This run uses the IHP SG13G2 PDK with a modified .lib file. The gates' delay, capacitance and power values were changed, so the results differ from those of the original IHP SG13G2. The other PDK files (.lef, .gds, wire RC) are unchanged.

File: src/rtl/btn_step_ctrl.sv
// -----------------------------------------------------------------------------
// btn_step_ctrl
//
// Multi-channel push-button front end for single-step debug of the pipelined
// MIPS core. Each channel has a 2-FF synchroniser, a debounce filter, a clean
// debounced level and a one-clock press pulse. The pulses drive the core's
// step clock, step reset and display-page buttons.
//
// Build option:
//   BTN_STEP_REPEAT_EN  when defined, a held button auto-repeats: an extra
//                       pulse REPEAT_DELAY cycles after the press pulse, then
//                       one every REPEAT_PERIOD cycles until release. When
//                       undefined, the repeat logic is not built and each
//                       press gives exactly one pulse.
//
// Ports:
//   clk      in   1       system clock
//   reset    in   1       asynchronous, active-high reset. Its release is
//                         expected to be synchronous to clk upstream.
//   clear    in   1       synchronous flush: counters to 0, pulses suppressed,
//                         level reloaded from the synchronised input
//   btn_i    in   NUM_CH  raw asynchronous button inputs, bit n = channel n
//   level_o  out  NUM_CH  debounced button level
//   pulse_o  out  NUM_CH  one-clock pulse per accepted press (and per repeat)
//
// Handshake: none. Inputs are levels and outputs are levels or single-cycle
// strobes, with no valid/ready flow control.
// -----------------------------------------------------------------------------
module btn_step_ctrl #(
  parameter int NUM_CH          = 2,
  parameter int DEBOUNCE_CYCLES = 1_000_000,
  parameter int REPEAT_DELAY    = 50_000_000,
  parameter int REPEAT_PERIOD   = 10_000_000
) (
  input  logic              clk,
  input  logic              reset,
  input  logic              clear,
  input  logic [NUM_CH-1:0] btn_i,
  output logic [NUM_CH-1:0] level_o,
  output logic [NUM_CH-1:0] pulse_o
);

  // The debounce counter only reaches DEBOUNCE_CYCLES-1 before it is reloaded.
  localparam int CW = $clog2(DEBOUNCE_CYCLES + 1);

  if (NUM_CH < 1 || DEBOUNCE_CYCLES < 1 || REPEAT_DELAY < 1 || REPEAT_PERIOD < 1)
  begin : g_param_check
    $error("btn_step_ctrl: all parameters must be >= 1");
  end

  logic [NUM_CH-1:0] s1;
  logic [NUM_CH-1:0] s2;
  logic [NUM_CH-1:0] level;
  logic [NUM_CH-1:0] pulse;

  // Two-flop synchroniser. Only s2 is allowed to reach the filter.
  always_ff @(posedge clk or posedge reset) begin
    if (reset) begin
      s1 <= '0;
      s2 <= '0;
    end else begin
      s1 <= btn_i;
      s2 <= s1;
    end
  end

  for (genvar ch = 0; ch < NUM_CH; ch++) begin : g_ch
    logic [CW-1:0] cnt;
    logic [CW-1:0] cnt_nxt;
    logic          level_nxt;
    logic          press;
    logic          pulse_nxt;

    // Debounce: a level change is accepted only after the synchronised input
    // has disagreed with the current level for DEBOUNCE_CYCLES consecutive
    // edges. Any agreeing sample restarts the count.
    always_comb begin
      cnt_nxt   = cnt;
      level_nxt = level[ch];
      press     = 1'b0;
      if (clear) begin
        // Reload the level silently so a button held across clear never fires.
        cnt_nxt   = '0;
        level_nxt = s2[ch];
      end else if (s2[ch] == level[ch]) begin
        cnt_nxt = '0;
      end else if (cnt == CW'(DEBOUNCE_CYCLES - 1)) begin
        cnt_nxt   = '0;
        level_nxt = s2[ch];
        press     = s2[ch];
      end else begin
        cnt_nxt = cnt + CW'(1);
      end
    end

`ifdef BTN_STEP_REPEAT_EN
    localparam int RMAX = (REPEAT_DELAY > REPEAT_PERIOD) ? REPEAT_DELAY : REPEAT_PERIOD;
    localparam int RW   = $clog2(RMAX + 1);

    logic [RW-1:0] rcnt;
    logic [RW-1:0] rcnt_nxt;
    logic          rphase;     // 0: waiting for the first repeat, 1: periodic
    logic          rphase_nxt;
    logic [RW-1:0] rlim;
    logic          rep;

    // rcnt counts edges since the press pulse (or since the last repeat).
    // It fires only while the level stays high across the edge, so a release
    // never coincides with a repeat pulse.
    always_comb begin
      rcnt_nxt   = rcnt;
      rphase_nxt = rphase;
      rep        = 1'b0;
      rlim       = rphase ? RW'(REPEAT_PERIOD - 1) : RW'(REPEAT_DELAY - 1);
      if (clear || !level_nxt || !level[ch]) begin
        rcnt_nxt   = '0;
        rphase_nxt = 1'b0;
      end else if (rcnt == rlim) begin
        rep        = 1'b1;
        rcnt_nxt   = '0;
        rphase_nxt = 1'b1;
      end else begin
        rcnt_nxt = rcnt + RW'(1);
      end
    end

    always_ff @(posedge clk or posedge reset) begin
      if (reset) begin
        rcnt   <= '0;
        rphase <= 1'b0;
      end else begin
        rcnt   <= rcnt_nxt;
        rphase <= rphase_nxt;
      end
    end

    assign pulse_nxt = press | rep;
`else
    assign pulse_nxt = press;
`endif

    always_ff @(posedge clk or posedge reset) begin
      if (reset) begin
        cnt       <= '0;
        level[ch] <= 1'b0;
        pulse[ch] <= 1'b0;
      end else begin
        cnt       <= cnt_nxt;
        level[ch] <= level_nxt;
        pulse[ch] <= pulse_nxt;
      end
    end
  end

  assign level_o = level;
  assign pulse_o = pulse;

endmodule

File: config.mk
export PLATFORM = ihp-sg13g2
export DESIGN_NAME = btn_step_ctrl
export DESIGN_NICKNAME = d
export VERILOG_FILES = /design/src/rtl/btn_step_ctrl.sv
export SDC_FILE = /design/constraint.sdc
export NUM_CORES = 1
export LEC_CHECK = 0
export BUFFER_PORTS_ARGS = -buffer_cell sg13g2_buf_2
export CORE_MARGIN = 24
export CORE_UTILIZATION = 65
export CTS_BUF_LIST = sg13g2_buf_2
export DETAILED_ROUTE_END_ITERATION = 12
export HOLD_SLACK_MARGIN = 0.08
export LIB_FILES = /design/modified/sg13g2_stdcell_typ_1p20V_25C.lib
export PLACE_DENSITY = 0.87
export SETUP_SLACK_MARGIN = 0.05
export SYNTH_ARGS = -nofsm -noshare
export SYNTH_HDL_FRONTEND = slang
export SYNTH_SLANG_ARGS = --single-unit
File: constraint.sdc
create_clock -name clk -period 4.1 [get_ports clk]
set_clock_uncertainty 0.05 [all_clocks]
set_input_delay 0.82 -clock clk [delete_from_list [all_inputs] [get_ports clk]]
set_output_delay 0.82 -clock clk [all_outputs]
set_load 0.005 [all_outputs]
File: ihp-sg13g2_excerpts/config.mk
# Some lines of ihp-sg13g2/config.mk
# The design's config.mk overrides what is set with ?=.
export DONT_USE_CELLS += \
sg13g2_lgcp_1 \
sg13g2_sighold \
sg13g2_slgcp_1 \
sg13g2_dfrbp_2
export CORE_MARGIN ?= 17.5
export PLACE_DENSITY ?= 0.65
export MIN_ROUTING_LAYER    ?= Metal2
export MAX_ROUTING_LAYER    ?= Metal5
File: ihp-sg13g2_excerpts/tech.lef
# Some lines of ihp-sg13g2/lef/sg13g2_tech.lef
LAYER Metal1
  TYPE ROUTING ;
  DIRECTION HORIZONTAL ;
  PITCH 0.42 ;
  WIDTH 0.16 ;
END Metal1
LAYER Metal2
  TYPE ROUTING ;
  DIRECTION VERTICAL ;
  PITCH 0.48 ;
  WIDTH 0.20 ;
END Metal2
LAYER Metal3
  TYPE ROUTING ;
  DIRECTION HORIZONTAL ;
  PITCH 0.42 ;
  WIDTH 0.20 ;
END Metal3
LAYER Metal4
  TYPE ROUTING ;
  DIRECTION VERTICAL ;
  PITCH 0.48 ;
  WIDTH 0.20 ;
END Metal4
LAYER Metal5
  TYPE ROUTING ;
  DIRECTION HORIZONTAL ;
  PITCH 0.42 ;
  WIDTH 0.20 ;
END Metal5
# Some lines of ihp-sg13g2/lef/sg13g2_stdcell.lef
SITE CoreSite
  CLASS CORE ;
  SIZE 0.48 BY 3.78 ;
END CoreSite
File: ihp-sg13g2_excerpts/setRC.tcl
# Some lines of ihp-sg13g2/setRC.tcl
# kohm/um and pF/um, for estimates until the routed wires are extracted.
set_layer_rc -layer Metal2 -resistance 2.53519E-03 -capacitance 1.69121E-04
set_layer_rc -layer Metal3 -resistance 1.54329E-03 -capacitance 1.82832E-04
set_layer_rc -layer Metal4 -resistance 6.31424E-04 -capacitance 1.66454E-04
set_layer_rc -layer Metal5 -resistance 6.84051E-04 -capacitance 8.57431E-05
set_wire_rc -signal -resistance 2.07259E-03 -capacitance 1.73072E-04
set_wire_rc -clock -resistance 2.48603E-03 -capacitance 1.44812E-04
File: ihp-sg13g2_excerpts/modified/cells.lib
/* modified .lib: these are not the original PDK's values */
/* An excerpt, not the whole library; the values are the modified ones that the flow read. Cells:
   for some kinds of gate, the type with the most total area after synthesis. Some cells of the
   worst setup path after synthesis are included. Some of that path's arcs have their delay table,
   with only the index points near the path's slews and loads. Where several tables fit an arc's
   edges, the slowest sets its delay; tables that set no delay on this path are left out. Further
   tables are examples, with their first few index points only. Other cells, attributes and tables
   are omitted. */
/* /design/modified/sg13g2_stdcell_typ_1p20V_25C.lib (modified) */
library (sg13g2_stdcell_typ_1p20V_25C) {
  delay_model : table_lookup;
  capacitive_load_unit (1,pf);
  leakage_power_unit : "1pW";
  time_unit : "1ns";
  voltage_unit : "1V";
  nom_voltage : 1.2;
  power_lut_template (POWER_7x7ds1) {
    variable_1 : input_transition_time;
    variable_2 : total_output_net_capacitance;
  }
  lu_table_template (TIMING_DELAY_7x7ds1) {
    variable_1 : input_net_transition;
    variable_2 : total_output_net_capacitance;
  }
  power_lut_template (passive_POWER_7x1ds1) {
    variable_1 : input_transition_time;
  }
  cell (sg13g2_a21oi_1) {
    area : 9.072;
    cell_leakage_power : 179.729;
    pin (Y) {
      direction : "output";
      function : "!((A1*A2)+B1)";
      timing () {
        related_pin : "B1";
        timing_sense : negative_unate;
        timing_type : combinational;
        when : "(A1 * !A2)";
        cell_rise (TIMING_DELAY_7x7ds1) {
          index_1 ("0.0966, 0.174, 0.3294");
          index_2 ("0.001, 0.0234");
          values ( \
            "0.0543204, 0.16197", \
            "0.0669277, 0.187509", \
            "0.0839352, 0.233118" \
          );
        }
      }
    }
    pin (A1) {
      direction : "input";
      capacitance : 0.00277281;
    }
    pin (A2) {
      direction : "input";
      capacitance : 0.00280553;
    }
    pin (B1) {
      direction : "input";
      capacitance : 0.00264803;
    }
  }
  cell (sg13g2_and4_1) {
    area : 14.5152;
    cell_leakage_power : 285.589;
    pin (X) {
      direction : "output";
      function : "(A*B*C*D)";
      timing () {
        related_pin : "A";
        timing_sense : positive_unate;
        timing_type : combinational;
        cell_rise (TIMING_DELAY_7x7ds1) {
          index_1 ("0.0186, 0.0966");
          index_2 ("0.001, 0.0234, 0.039");
          values ( \
            "0.155883, 0.26941, 0.331839", \
            "0.197088, 0.311556, 0.373873" \
          );
        }
      }
    }
    pin (A) {
      direction : "input";
      capacitance : 0.00213279;
    }
    pin (B) {
      direction : "input";
      capacitance : 0.00224621;
    }
    pin (C) {
      direction : "input";
      capacitance : 0.00224207;
    }
    pin (D) {
      direction : "input";
      capacitance : 0.00224924;
    }
  }
  cell (sg13g2_buf_1) {
    area : 7.2576;
    cell_leakage_power : 164.372;
    pin (X) {
      direction : "output";
      function : "A";
      timing () {
        related_pin : "A";
        timing_sense : positive_unate;
        timing_type : combinational;
        cell_rise (TIMING_DELAY_7x7ds1) {
          index_1 ("0.0186, 0.0966, 0.174");
          index_2 ("0.001, 0.0234");
          values ( \
            "0.0497009, 0.115315", \
            "0.0829743, 0.149228", \
            "0.103788, 0.170779" \
          );
        }
      }
    }
    pin (A) {
      direction : "input";
      capacitance : 0.00212759;
    }
  }
  cell (sg13g2_dfrbpq_1) {
    area : 48.9888;
    cell_leakage_power : 888.298;
    pin (Q) {
      direction : "output";
      function : "IQ";
      timing () {
        related_pin : "CLK";
        timing_sense : non_unate;
        timing_type : rising_edge;
        cell_rise (TIMING_DELAY_7x7ds1) {
          index_1 ("0.0186, 0.0966");
          index_2 ("0.001, 0.0234, 0.039");
          values ( \
            "0.162564, 0.230418, 0.275467", \
            "0.201638, 0.27009, 0.315259" \
          );
        }
      }
    }
    pin (CLK) {
      direction : "input";
      capacitance : 0.00227114;
      internal_power () {
        rise_power (passive_POWER_7x1ds1) {
          index_1 ("0.0186, 0.0966, 0.174");
          values ( \
            "0.0101631, 0.00980766, 0.00983195" \
          );
        }
      }
    }
    pin (D) {
      direction : "input";
      capacitance : 0.00116409;
    }
    pin (RESET_B) {
      direction : "input";
      capacitance : 0.00417106;
    }
    ff (IQ,IQN) {
      clear : "RESET_B'";
      clocked_on : "CLK";
      next_state : "D";
    }
  }
  cell (sg13g2_inv_1) {
    area : 5.4432;
    cell_leakage_power : 87.5744;
    pin (Y) {
      direction : "output";
      function : "!(A)";
      timing () {
        related_pin : "A";
        timing_sense : negative_unate;
        timing_type : combinational;
        cell_rise (TIMING_DELAY_7x7ds1) {
          index_1 ("0.0186, 0.0966");
          index_2 ("0.001, 0.0234, 0.039");
          values ( \
            "0.0217986, 0.0899907, 0.135825", \
            "0.0422234, 0.135022, 0.182683" \
          );
        }
      }
    }
    pin (A) {
      direction : "input";
      capacitance : 0.00272408;
    }
  }
  cell (sg13g2_mux2_1) {
    area : 18.144;
    cell_leakage_power : 302.997;
    pin (X) {
      direction : "output";
      function : "(!S*A0)+(S*A1)";
      timing () {
        related_pin : "A0";
        timing_sense : positive_unate;
        timing_type : combinational;
        cell_rise (TIMING_DELAY_7x7ds1) {
          index_1 ("0.0186, 0.0966");
          index_2 ("0.001, 0.0234, 0.039");
          values ( \
            "0.0715415, 0.135491, 0.175688", \
            "0.103701, 0.167952, 0.208236" \
          );
        }
      }
    }
    pin (A0) {
      direction : "input";
      capacitance : 0.00305861;
    }
    pin (A1) {
      direction : "input";
      capacitance : 0.00317307;
    }
    pin (S) {
      direction : "input";
      capacitance : 0.00555534;
    }
  }
  cell (sg13g2_nand2_1) {
    area : 7.2576;
    cell_leakage_power : 131.618;
    pin (Y) {
      direction : "output";
      function : "!(A*B)";
    }
    pin (A) {
      direction : "input";
      capacitance : 0.00300137;
    }
    pin (B) {
      direction : "input";
      capacitance : 0.00309724;
    }
  }
  cell (sg13g2_nand2b_1) {
    area : 9.072;
    pin (Y) {
      direction : "output";
      function : "!(!A_N*B)";
      timing () {
        related_pin : "A_N";
        timing_sense : positive_unate;
        timing_type : combinational;
        cell_fall (TIMING_DELAY_7x7ds1) {
          index_1 ("0.0186, 0.0966, 0.174, 0.3294");
          index_2 ("0.001, 0.0234");
          values ( \
            "0.0883369, 0.223747", \
            "0.13375, 0.269997", \
            "0.161924, 0.29859", \
            "0.201138, 0.339346" \
          );
        }
      }
    }
    pin (A_N) {
      direction : "input";
      capacitance : 0.00233187;
    }
    pin (B) {
      direction : "input";
      capacitance : 0.00314638;
    }
  }
  cell (sg13g2_nor2_1) {
    area : 7.2576;
    cell_leakage_power : 129.361;
    pin (Y) {
      direction : "output";
      function : "!(A+B)";
      timing () {
        related_pin : "A";
        timing_sense : negative_unate;
        timing_type : combinational;
        cell_rise (TIMING_DELAY_7x7ds1) {
          index_1 ("0.0186, 0.0966");
          index_2 ("0.001, 0.0234");
          values ( \
            "0.0327194, 0.134875", \
            "0.0511763, 0.159151" \
          );
        }
      }
      internal_power () {
        related_pin : "B";
        rise_power (POWER_7x7ds1) {
          index_1 ("0.0186, 0.0966, 0.174");
          index_2 ("0.001, 0.0234, 0.039");
          values ( \
            "0.00356407, 0.00423069, 0.00423469", \
            "0.00343097, 0.00382655, 0.00388322", \
            "0.00367683, 0.00379126, 0.00382164" \
          );
        }
      }
    }
    pin (A) {
      direction : "input";
      capacitance : 0.0026758;
    }
    pin (B) {
      direction : "input";
      capacitance : 0.00256877;
    }
  }
  cell (sg13g2_o21ai_1) {
    area : 9.072;
    cell_leakage_power : 160.833;
    pin (Y) {
      direction : "output";
      function : "!((A1+A2)*B1)";
      timing () {
        related_pin : "A1";
        timing_sense : negative_unate;
        timing_type : combinational;
        cell_rise (TIMING_DELAY_7x7ds1) {
          index_1 ("0.0186, 0.0966");
          index_2 ("0.001, 0.0234, 0.039");
          values ( \
            "0.0728572, 0.243753, 0.360773", \
            "0.10393, 0.279075, 0.396402" \
          );
        }
      }
    }
    pin (A1) {
      direction : "input";
      capacitance : 0.00279839;
    }
    pin (A2) {
      direction : "input";
      capacitance : 0.0027727;
    }
    pin (B1) {
      direction : "input";
      capacitance : 0.00266399;
    }
  }
  cell (sg13g2_or3_1) {
    area : 12.7008;
    cell_leakage_power : 173.131;
    pin (X) {
      direction : "output";
      function : "(A+B+C)";
      timing () {
        related_pin : "A";
        timing_sense : positive_unate;
        timing_type : combinational;
        cell_rise (TIMING_DELAY_7x7ds1) {
          index_1 ("0.0186, 0.0966");
          index_2 ("0.001, 0.0234, 0.039");
          values ( \
            "0.0774677, 0.158636, 0.211088", \
            "0.12653, 0.208172, 0.260576" \
          );
        }
      }
    }
    pin (A) {
      direction : "input";
      capacitance : 0.00204944;
    }
    pin (B) {
      direction : "input";
      capacitance : 0.00199683;
    }
    pin (C) {
      direction : "input";
      capacitance : 0.00189843;
    }
  }
  cell (sg13g2_xor2_1) {
    area : 14.5152;
    cell_leakage_power : 219.932;
    pin (X) {
      direction : "output";
      function : "(A^B)";
      timing () {
        related_pin : "A";
        timing_sense : non_unate;
        timing_type : combinational;
        cell_rise (TIMING_DELAY_7x7ds1) {
          index_1 ("0.0186, 0.0966, 0.174");
          index_2 ("0.001, 0.0234");
          values ( \
            "0.0734077, 0.238334", \
            "0.109175, 0.279709", \
            "0.131062, 0.314538" \
          );
        }
      }
      internal_power () {
        related_pin : "B";
        rise_power (POWER_7x7ds1) {
          index_1 ("0.0186, 0.0966");
          index_2 ("0.001, 0.0234");
          values ( \
            "0.0105386, 0.00991763", \
            "0.0095051, 0.00942276" \
          );
        }
      }
    }
    pin (A) {
      direction : "input";
      capacitance : 0.00488348;
    }
    pin (B) {
      direction : "input";
      capacitance : 0.00436527;
    }
  }
}
# results with the modified .lib
Yosys cells after proc, flatten, opt, wreduce, memory -nomap -nowiden
Cells that the tools add are included.
{"block": "op_classes", "n_reduce_logical": 4, "n_addsub": 2, "muxes": 18, "eq_ne": 6}
{"cell": "20-bit two-way mux", "n": 6}
{"cell": "20-bit by 1-bit adder with 20-bit output (second input constant)", "n": 2}
{"cell": "20-bit == test (second input constant)", "n": 2}
{"cell": "1-bit two-way mux", "n": 12}
{"cell": "2-bit inequality test (second input constant)", "n": 2}
{"cell": "2-bit AND reduction", "n": 2}
{"cell": "2-bit nonzero test", "n": 2}
{"cell": "1-bit == test", "n": 2}
{"block": "word_totals", "ff_bits": 48, "word_cells": 38}

Depth between registers and ports, before layout
{"block": "depth", "depth_word": 4, "depth_mapped": 5, "ltp_nobuf": 5}

Worst setup path after synthesis
Ideal clock, no wire load.
{"block": "synth_path", "path_type": "in2reg", "start": "in clear", "end": "reg g_ch[1].cnt[18]", "path_slack_ns": 2.634, "cell_stages": 3, "required_time_ns": 3.920, "arrival_time_ns": 1.286, "setup_ns": 0.130, "path_cell_list": "nand2b_1 nand2b_1 a21oi_1"}
{"block": "synth_via", "elab_chain_len": 1}
{"item": "start: declaration", "line_no": "37", "source": "input logic clear,"}
{"item": "20-bit two-way mux", "line_no": "81", "source": "if (clear) begin"}
{"item": "named net g_ch[1].cnt_nxt[18]", "line_no": "69", "source": "logic [CW-1:0] cnt_nxt;"}
{"item": "end signal: assignment", "line_no": "148", "source": "cnt <= cnt_nxt;"}
{"item": "end: declaration", "line_no": "68", "source": "logic [CW-1:0] cnt;"}
The timed path passes the listed nets, and every way through them passes these cells.
A chain may end at the register's enable or synchronous reset.

Use of the excerpt's cells after synthesis
{"lib_cell": "dfrbpq_1", "n": 48, "total_area_um2": 2351.5}
{"lib_cell": "xor2_1", "n": 23, "total_area_um2": 333.8}
{"lib_cell": "nor2_1", "n": 42, "total_area_um2": 304.8}
{"lib_cell": "nand2_1", "n": 16, "total_area_um2": 116.1}
{"lib_cell": "inv_1", "n": 10, "total_area_um2": 54.4}
{"lib_cell": "nand2b_1", "n": 5, "total_area_um2": 45.4}
{"lib_cell": "mux2_1", "n": 2, "total_area_um2": 36.3}
{"lib_cell": "and4_1", "n": 2, "total_area_um2": 29.0}
{"lib_cell": "or3_1", "n": 2, "total_area_um2": 25.4}
{"lib_cell": "a21oi_1", "n": 2, "total_area_um2": 18.1}
{"lib_cell": "o21ai_1", "n": 2, "total_area_um2": 18.1}
{"lib_cell": "buf_1", "n": 2, "total_area_um2": 14.5}
{"lib_cell": "other types (10)", "n": 55, "total_area_um2": 638.7}
{"lib_cell": "total", "n": 211, "total_area_um2": 3986.2}

Worst setup path after synthesis, arc by arc
Ideal clock, no wire load.
{"block": "synth_launch", "path_type": "in2reg", "port_arrival_ns": 0.8200}
{"lib_cell": "nand2b_1", "pins": "A_N->Y", "edges": "fall->fall", "input_transition_ns": 0.0000, "fanout": 5, "load_pF": 0.0125, "arc_delay_ns": 0.1469, "out_arrival_ns": 0.9669}
{"lib_cell": "nand2b_1", "pins": "A_N->Y", "edges": "fall->fall", "input_transition_ns": 0.1246, "fanout": 7, "load_pF": 0.0187, "arc_delay_ns": 0.2516, "out_arrival_ns": 1.2185}
{"lib_cell": "a21oi_1", "pins": "B1->Y", "edges": "fall->rise", "input_transition_ns": 0.1717, "fanout": 1, "load_pF": 0.0012, "arc_delay_ns": 0.0674, "out_arrival_ns": 1.2859}
{"block": "synth_capture", "arrival_time_ns": 1.2859, "required_time_ns": 3.9200, "path_slack_ns": 2.6342}

# results with the modified .lib
==> flow_summary.ini <==
[logic_synthesis]
yosys_warnings = 1
synthTopCellsByArea = dfrbpq_1, xor2_1, nor2_1, xnor2_1, nand2_1
synth.top_cell.area_share_pct = 59.0
synth.cell_area_um2 = 3990
yosysUniqueCellTypes = 22
ys_seq_area_share_pct = 59.0
syn_nets = 216
syn_inst = 211
ys.flop_type = dfrbpq_1
ys_ff_latch = 48
synth_largest_area_cell = dfrbpq_1
synth.avg_cell_area_um2 = 18.9

[timing]
relSlewSlack_pct = 86.8
worstMarginPinSlew_ns = 0.332
finalSetupTns_ns = 0
hold_viol = 0
min_period_over_period_pct = 43.9
fin_ws_ns = 2.30
setup_viol = 0
finalCriticalPeriod_ns = 1.80
fmax_ghz = 0.555
slew_violations = 0
rsz0062_at_grt = false
fanout_violations = 0

[clock_tree]
clkSinkCount = 48
path_clk_slew_ns = 0.05
hold_buffers = 0
cts_buffer_depth = 2
clock_latency_ns = 0.23
numCtsBuffers = 9
cts_root_buffer = buf_2
htreeDepth = 3
cts_setup_buffers = 0
ctsResizeCount = 0
cts_tree = done

[floorplan]
nWellTaps = 0
die_area_um2 = 16000
core_um2 = 5910
initial_core_util_pct = 67.4
die_y_um = 126
rows = 20
ios = 9
die_w_um = 126

[global_routing]
grt_pass1_vias = 1458
track_usage_pct = 4.71
antenna_found_initial = 0
grt_overflow = 0
grt_first_pass_wirelength_um = 8390
grt_max_degree = 9

[critical_path]
end_kind = asynchronous set/reset pin
crit_type = in -> async
r2r-end = g_ch[1].cnt[13]
worstPathMaxFanout = 8
reg2reg_depth = 6
r2r_slack_ns = 2.49
required_ns = 4.13
cp-endpoint = s2[1]
rr_startpoint = g_ch[1].cnt[0]
critPathArrivalTime_ns = 1.83
startpoint_type = input port
startpoint = reset

[final_layout]
area_growth_pct = 5.51
instances_no_fill = 237
final_cell_area_um2 = 4210
drive_gt1_share_pct = 8.02
final_nets = 244
layout_commonest_cell = dfrbpq_1
antenna-diode-count = 0
fillers = 280
final_cell_mix = dfrbpq_1, nor2_1, xor2_1

[place]
placed_area_um2 = 4120
dp_cells = 228
hpwl_um = 3870
port_buffers = 8
routabilityCongestion = 0.486
pre_cts_slack_ns = 2.05

[route]
wl_metal3_um = 2230
ant_nets = 0
wl_um = 4960
drt_first_pass_iters = 4
drt_iter0_drc = 67
vias_per_cell = 5.96
drt-metal2-wl_um = 2540
drc = 0
routedWlPerCell_um = 20.9
route.vias.total = 1413
metal4_length_um = 189

[run]
drv_cap = 0

[power]
ir_worst_vdd_mv = 1.53
p_leak_nw = 170
powerDensity_nw_per_um2 = 174

[status]
status = complete, no violations

[min_path]
hp-class = reg -> reg
[layout make-up]
class | count | area, um^2 | share of cell area (%)
flip-flops and latches | 48 | 2350 | 55.9
multi-input cells | 151 | 1570 | 37.2
repair buffers | 19 | 152 | 3.62
clock buffers | 9 | 81.6 | 1.94
inverters | 10 | 54.4 | 1.29
[power breakdown]
| group | internal, mW | switching [mW] |
|---|---|---|
| clock network | 0.0415 | 0.0755 |
| registers | 0.585 | 0.00477 |
| logic | 0.0100 | 0.0148 |
[sequential cells by signal (all words and copies together), names as in the netlist]
| signal | count |
|---|---|
| s2 | 2 |
| pulse_o | 2 |
| s1 | 2 |
| level_o | 2 |
| g_ch.cnt | 40 |
[worst min-delay path by stage]
stage                     depth (start not counted)  slack, ns   from     to
after detailed placement                          0       0.15  s1[0]  s2[0]
after global placement                            0       0.15  s1[0]  s2[0]
final                                             0       0.16  s1[0]  s2[0]
after global routing                              0       0.17  s1[1]  s2[1]
after floorplan                                   0       0.14  s1[0]  s2[0]
after CTS                                         0       0.16  s1[0]  s2[0]
[critical path: stages]
cell	delay [ns]
buf_2	0.06
inv_1	0.04
buf_1	0.16
buf_1	0.20
buf_1	0.21
buf_1	0.19
buf_1	0.16
[cells by family after synthesis]
logic type	Yosys count	synth area share (%)
and+or+nand+nor	107	23.6
AOI/OAI and AO/OA	4	0.910
muxes	2	0.910
xor gates and xnor gates	38	13.8
DFF	48	59.0
buffers and inverters	12	1.73
[cell usage after synthesis, types with 3 or more instances]
| library cell | instances |
|---|---|
| nand4_1 | 10 |
| nor3_1 | 3 |
| dfrbpq_1 | 48 |
| nor2_1 | 42 |
| nand3_1 | 11 |
| xnor2_1 | 15 |
| and2_1 | 3 |
| nand2b_1 | 5 |
| nand2_1 | 16 |
| inv_1 | 10 |
| xor2_1 | 23 |
| nor4_1 | 7 |
[layer usage]
metal / GRT usage (%) / part of all wire, %
Metal5: 0 / 0
Metal4: 0 / 3.8
Metal3: 7.55 / 45
Metal2: 11.8 / 51
[per-stage QoR]
step / utilization (%) / power (mW) / hold WS, ns
floorplan: - / 0.614 / 0.140
global placement: 69.7 / 0.623 / 0.146
detailed placement: 69.7 / 0.625 / 0.146
CTS: 71.1 / 0.736 / 0.161
global route: 71.1 / 0.755 / 0.169
finish: 71.1 / 0.731 / 0.159
No activity file was read; power rests on OpenSTA's default activity.
